===== src/rtl/nonce_scanner.sv =====
// nonce_scanner
//   Drives a sha256d_wrapper. It holds a 19-word block header in a small
//   register RAM and serves it over the wrapper's addr/rdy/data fetch bus. Word
//   19 is replaced by the live nonce in little-endian byte order. For each
//   nonce the block pulses sha_start and waits for the wrapper's digest. It
//   then checks the byte-reversed digest against a leading-zero difficulty.
//   The scan runs from nonce_start to nonce_end inclusive, wrapping through
//   0xFFFFFFFF. It ends on a hit, when the range is exhausted, or on a stop
//   request. A stop request is only honoured between hashes.
//
// Ports
//   clk, rst_n              clock, asynchronous active-low reset
//   hdr_we/hdr_waddr/hdr_wdata  host header word write (idle only, words 0..18)
//   nonce_start, nonce_end  inclusive scan range, sampled on go
//   diff_bits               required leading zero bits of the LE hash, sampled on go
//   go, stop                start scan (idle only) / abort at next hash boundary
//   sha_addr, sha_rq        wrapper fetch address and fetch indicator
//   sha_rdy, sha_data       header word to the wrapper (valid in START and WAIT)
//   sha_start               one-cycle start pulse to the wrapper
//   sha_hash, sha_done      wrapper digest {H0..H7} and level-sticky done
//   busy, found, exhausted  scan status; found/exhausted stay set until the next go
//   found_nonce, found_hash nonce and raw digest of the hit
//   hash_count              hashes completed in the current or last scan
module nonce_scanner (
  input  logic         clk,
  input  logic         rst_n,
  input  logic         hdr_we,
  input  logic [4:0]   hdr_waddr,
  input  logic [31:0]  hdr_wdata,
  input  logic [31:0]  nonce_start,
  input  logic [31:0]  nonce_end,
  input  logic [7:0]   diff_bits,
  input  logic         go,
  input  logic         stop,
  input  logic [4:0]   sha_addr,
  input  logic         sha_rq,
  output logic         sha_rdy,
  output logic [31:0]  sha_data,
  output logic         sha_start,
  input  logic [255:0] sha_hash,
  input  logic         sha_done,
  output logic         busy,
  output logic         found,
  output logic         exhausted,
  output logic [31:0]  found_nonce,
  output logic [255:0] found_hash,
  output logic [31:0]  hash_count
);

  typedef enum logic [2:0] {IDLE, LOAD, START, WAIT, CHECK} state_t;

  state_t         state_reg, state_next;
  logic [31:0]    hdr_mem [0:18];
  logic [31:0]    nonce_reg, nonce_end_reg;
  logic [7:0]     diff_reg;
  logic           stop_seen_reg;
  logic           done_d_reg, rq_d_reg;
  logic [5:0]     fetch_cnt_reg;
  logic [255:0]   hash_reg;
  logic           found_reg, exhausted_reg;
  logic [31:0]    found_nonce_reg, hash_count_reg;
  logic [255:0]   found_hash_reg;

  logic [255:0]   hash_le, diff_mask;
  logic           done_rise, rq_rise, hit, last_nonce;

  // The wrapper holds sha_done high after finishing, so only its rising edge
  // marks a new digest.
  assign done_rise  = sha_done & ~done_d_reg;
  assign rq_rise    = sha_rq & ~rq_d_reg;
  assign last_nonce = (nonce_reg == nonce_end_reg);

  // The digest byte sha_hash[7:0] is the most significant byte of the
  // little-endian hash, so reverse the whole digest byte by byte.
  genvar gi;
  generate
    for (gi = 0; gi < 32; gi++) begin : g_bswap
      assign hash_le[8*gi +: 8] = hash_reg[255-8*gi -: 8];
    end
  endgenerate

  // Mask of the top diff_bits bits. diff_bits = 0 gives an empty mask, so
  // every hash counts as a hit.
  assign diff_mask = ~({256{1'b1}} >> diff_reg);
  assign hit       = ((hash_le & diff_mask) == '0);

  // The fetch bus is combinational from the wrapper's address.
  always_comb begin
    sha_data = 32'h0;
    if (sha_addr < 5'd19)
      sha_data = hdr_mem[sha_addr];
    else if (sha_addr == 5'd19)
      sha_data = {nonce_reg[7:0], nonce_reg[15:8], nonce_reg[23:16], nonce_reg[31:24]};
  end

  always_ff @(posedge clk or negedge rst_n) begin
    if (!rst_n)
      state_reg <= IDLE;
    else
      state_reg <= state_next;
  end

  always_comb begin
    state_next = state_reg;
    sha_start  = 1'b0;
    sha_rdy    = 1'b0;
    busy       = 1'b1;
    case (state_reg)
      IDLE: begin
        busy = 1'b0;
        if (go) state_next = LOAD;
      end
      LOAD:  state_next = START;
      START: begin
        sha_start  = 1'b1;
        sha_rdy    = 1'b1;
        state_next = WAIT;
      end
      WAIT: begin
        sha_rdy = 1'b1;
        if (done_rise) state_next = CHECK;
      end
      CHECK: begin
        if (hit || last_nonce || stop_seen_reg)
          state_next = IDLE;
        else
          state_next = START;
      end
      default: state_next = IDLE;
    endcase
  end

  always_ff @(posedge clk or negedge rst_n) begin
    if (!rst_n) begin
      for (int i = 0; i < 19; i++) hdr_mem[i] <= '0;
      nonce_reg       <= '0;
      nonce_end_reg   <= '0;
      diff_reg        <= '0;
      stop_seen_reg   <= 1'b0;
      done_d_reg      <= 1'b0;
      rq_d_reg        <= 1'b0;
      fetch_cnt_reg   <= '0;
      hash_reg        <= '0;
      found_reg       <= 1'b0;
      exhausted_reg   <= 1'b0;
      found_nonce_reg <= '0;
      found_hash_reg  <= '0;
      hash_count_reg  <= '0;
    end else begin
      done_d_reg <= sha_done;
      rq_d_reg   <= sha_rq;

      // Fetches are counted only while a hash is in flight.
      if (state_reg == START || state_reg == WAIT)
        fetch_cnt_reg <= fetch_cnt_reg + {5'd0, rq_rise};
      else
        fetch_cnt_reg <= '0;

      if (state_reg == IDLE) begin
        if (hdr_we && hdr_waddr < 5'd19)
          hdr_mem[hdr_waddr] <= hdr_wdata;
        if (go) begin
          nonce_reg      <= nonce_start;
          nonce_end_reg  <= nonce_end;
          diff_reg       <= diff_bits;
          // A stop arriving together with go ends the scan after one hash.
          stop_seen_reg  <= stop;
          found_reg      <= 1'b0;
          exhausted_reg  <= 1'b0;
          hash_count_reg <= '0;
        end
      end else begin
        stop_seen_reg <= stop_seen_reg | stop;
      end

      if (state_reg == WAIT && done_rise)
        hash_reg <= sha_hash;

      if (state_reg == CHECK) begin
        hash_count_reg <= hash_count_reg + 32'd1;
        if (hit) begin
          found_reg       <= 1'b1;
          found_nonce_reg <= nonce_reg;
          found_hash_reg  <= hash_reg;
        end else if (last_nonce) begin
          exhausted_reg <= 1'b1;
        end else if (!stop_seen_reg) begin
          nonce_reg <= nonce_reg + 32'd1;
        end
      end
    end
  end

  // Each hash must fetch exactly 20 header words.
  always @(posedge clk) begin
    if (rst_n && state_reg == WAIT && done_rise)
      assert (fetch_cnt_reg == 6'd20);
  end

  assign found       = found_reg;
  assign exhausted   = exhausted_reg;
  assign found_nonce = found_nonce_reg;
  assign found_hash  = found_hash_reg;
  assign hash_count  = hash_count_reg;

endmodule


===== config.mk =====
export PLATFORM = asap7
export DESIGN_NAME = nonce_scanner
export DESIGN_NICKNAME = d
export VERILOG_FILES = /design/src/rtl/nonce_scanner.sv
export SDC_FILE = /design/constraint.sdc
export NUM_CORES = 2
export LEC_CHECK = 0
export ABC_AREA = 1
export BUFFER_PORTS_ARGS = -buffer_cell BUFx2_ASAP7_75t_R
export CAP_MARGIN = 20
export CORE_UTILIZATION = 60
export CORNER = BC
export CTS_CLUSTER_DIAMETER = 10
export DETAILED_ROUTE_END_ITERATION = 10
export PLACE_DENSITY_LB_ADDON = 0.1
export SYNTH_ARGS = -nofsm -noshare
export SYNTH_HDL_FRONTEND = slang
export SYNTH_SLANG_ARGS = --single-unit
export TNS_END_PERCENT = 10

===== constraint.sdc =====
# times in ps, capacitances in fF
create_clock -name clk -period 421 [get_ports clk]
set_clock_uncertainty 5 [all_clocks]
set_input_delay 42.1 -clock clk [delete_from_list [all_inputs] [get_ports clk]]
set_output_delay 42.1 -clock clk [all_outputs]
set_load 2 [all_outputs]

==> summary.md <==
| Metric | Value |
|---|---|
| Clock period minus worst slack | `436.3 ps` |
| Final setup viols | `53` |
| FFs w/ async S/R, synth | `100.0%` |
| Most common cell after layout, fill and taps aside | `BUFx2` |
| H-tree depth | `3` |
| PnR worst setup slack | `-15.28 ps` |
| Area of the mapped netlist | `986.9 um^2` |
| # nets final | `10,520` |
| Sequential Power Share | `38.2%` |
| Non-filler cells, final | `10,560` |
| Area after DPL | `1093 um^2` |
| Worst-path cell chain | `BUFx10, NAND2x2, BUFx3, BUFx3, NOR2x2, AOI21x1, NOR2x1, NAND2x1, NOR2x1, NAND2x1, NOR2x1, NAND3x1, NOR2x1, NAND2x2, NOR2x2, NAND2x2, BUFx6f, BUFx10, NAND2x1, OAI21x1` |
| Routed wire per std cell | `2.881 um` |
| Arrival time worst endpoint | `495 ps` |
| Worst path max stage delay | `50 ps` |
| Sequential share of the synthesized area | `48.51%` |
| CTS Root Cell | `BUFx8` |
| GP Congestion | `0.6844` |
| IO Pins | `around 730` |
| Congestion Overflow GR | `0` |
| Main synth FF type | `DFFASRHQNx1` |
| Clock sink count | `1,263` |
| Post-synthesis cell type count | `38` |
| Initial Util | `roughly 61%` |
| Vias in the first global route | `71,580` |
| Fin crit share | `103.6%` |
| Via count | `80,650` |
| Warnings, synthesis | `1` |
| Avg Cell Area, Syn | `0.1423 um^2` |
| Synth-to-layout area growth | `24.29%` |
| Syn Inst Count | `6,935` |
| CTS tree | `built` |
| Post-synthesis register bit count | `1,263` |
| Critical-path top delay cell | `DFFASRHQNx1` |
| Row cnt | `about 150` |
| Total GRT Usage | `19.63%` |
| Crit-path max FO | `31` |
| Slew headroom | `5.384%` |
| Type of the worst min-delay path | `input pin to flop` |
| Detailed Routing Iterations Pass 1 | `6` |
| Violated checks | `negative setup slack` |
| Fmax | `2292 MHz` |
| Post-detail-place hpwl | `20,450 um` |
| Port bufs | `about 730` |
| Final ANT Viol Nets | `0` |
| WP data required | `480 ps` |
| Worst-Margin Slew | `302.8 ps` |
| Global-route wire length before repair | `43,780 um` |
| Setup TNS | `-164.1 ps` |
| Sw frac | `39.63%` |
| Largest register FFs | `a little over 600` |
| Final WL | `between 30,000 and 40,000 um` |
| Crit Path Class | `flop to flop` |
| RSZ-0062 raised after global routing | `true` |
| PD cells | `13,910 nW/um^2` |
| Comb pwr share | `around two fifths` |
| CP Launch Type | `flop` |
| Max Slew Vio Count | `0` |
| Clk pwr share | `19.9%` |
| Pint | `0.01030 W` |
| Core Footprint | `1629 um^2` |
| TritonCTS Buffers | `67` |
| Outcome | `finished, violations left` |
| Fraction of layout cells with a size suffix above 1 | `32.67%` |
| Max_cap viols | `0` |
| Antenna diodes | `0` |
| Die Width | `42.56 um` |
| Critical path capture point type | `flop` |
| Final hold vios | `0` |
| Post-layout power | `around 0.017 W` |
| Post-route cell area | `1227 um^2` |
| Via/cell ratio | `7.636` |
| DRC Markers | `0` |
| Clk slew on worst S/H paths | `18 ps` |
| Die Footprint | `1811 um^2` |
| Worst skew pair latency | `around 84 ps` |
| Largest net degree at the start of global routing | `135` |
| Switching power | `0.006761 W` |
| Initial DRC Count | `2,310` |
| Clock buffer depth | `3` |
| DIE HEIGHT | `42.56 um` |
| Placed insts | `9,046` |
| Most frequent cells in the layout | `2,087 x BUFx2, 1,271 x NAND2x1, 1,263 x DFFASRHQNx1, 1,263 x TIEHIx1, 801 x AO21x1` |
| WHS | `6.022 ps` |
| Static Leak | `654.7 nW` |
| Cell repeated most along the worst path | `NOR2x1` |
| Peak VDD IR | `around 6.6 mV` |
==> layout make-up <==
type,count,area [um^2]
tie,1263,55.24
clock inverter,14,1.648
inverter,742,32.76
timing repair buffer,2353,184.3
sequential,1263,478.8
fill,7279,402.6
clock buffer,100,26.21
tap,373,10.88
multi-input combinational,4452,436.8
timing repair inverter,1,0.05832
==> metal layers <==
layer	GRT usage (%)	wire, um
M7	0.3264	72
M6	0.02383	22
M5	7.556	1930
M4	5.942	4947
M3	41.61	15380
M2	41.39	8072
==> cells in the mapped netlist (55+ instances only) <==
library cell	count	share of area [%]
AO32x1	66	0.78
INVx1	737	3.3
NOR2x1	648	5.7
AOI21x1	120	1.4
DFFASRHQNx1	1263	49
OAI21x1	439	5.2
AO21x1	802	7.1
NAND2x2	55	0.81
OA21x2	625	6.5
BUFx2	402	3.0
AND3x1	105	0.93
NAND2x1	1301	12
==> critical path, delay by kind of cell (launching register included) <==
kind / cells / cell delay [ps]
AOI/OAI and AO/OA: 2 / 24
buffers and inverters: 5 / 101
DFF: 1 / 50
and+or+nand+nor: 13 / 195
==> worst paths after layout <==
path,from,end,slack (ps),cells after the start
setup / recovery,diff_reg[4],found_hash[196],-15,20
hold / removal,hdr_wdata[23],hdr_mem[87],6,3
setup reg to reg,diff_reg[4],found_hash[196],-15,20
hold reg to reg,hash_reg[93],found_hash[93],31,1
max in group asynchronous,rst_n,hdr_mem[276],257,5
min in group asynchronous,rst_n,hdr_mem[336],18,4
==> kinds of logic after synthesis <==
group,count (synthesis),share of synthesized area [%]
compound gates,2174,22.67
xor+xnor,51,0.8288
buf+inv,1219,7.471
flops,1263,48.51
other cells,1,0.004432
simple gates,2227,20.51
==> what timing repair did <==
action / in CTS / in global routing
setup buffers: 6 / 39
pin swaps: 4 / 14
cloned: 0 / 3
hold buffers: 1352 / 0
endpoints found under the setup margin: 106 / 277
hold endpoints to repair: 846 / 0
gates resized for setup: 6 / 54
==> stage by stage <==
| stage | setup slack, ps | util [%] |
|---|---|---|
| after global routing | -7.499 | 75.29 |
| after detailed placement | 0.02184 | 67.06 |
| after global placement | 3.621 | 67.06 |
| final | -15.28 | 75.29 |
| after floorplan | 62.22 | - |
| after CTS | 1.105 | 74.87 |
==> power by group through the flow <==
stage          clock, W  sequential (W)  combinational [W]
2_1_floorplan         0         0.00618            0.00503
3_3_place_gp          0         0.00654            0.00582
3_5_place_dp          0         0.00656            0.00588
4_1_cts         0.00336         0.00647            0.00676
5_1_grt         0.00349         0.00654            0.00733
6_report        0.00339         0.00651            0.00716
Power figures use the tool's default switching activity.
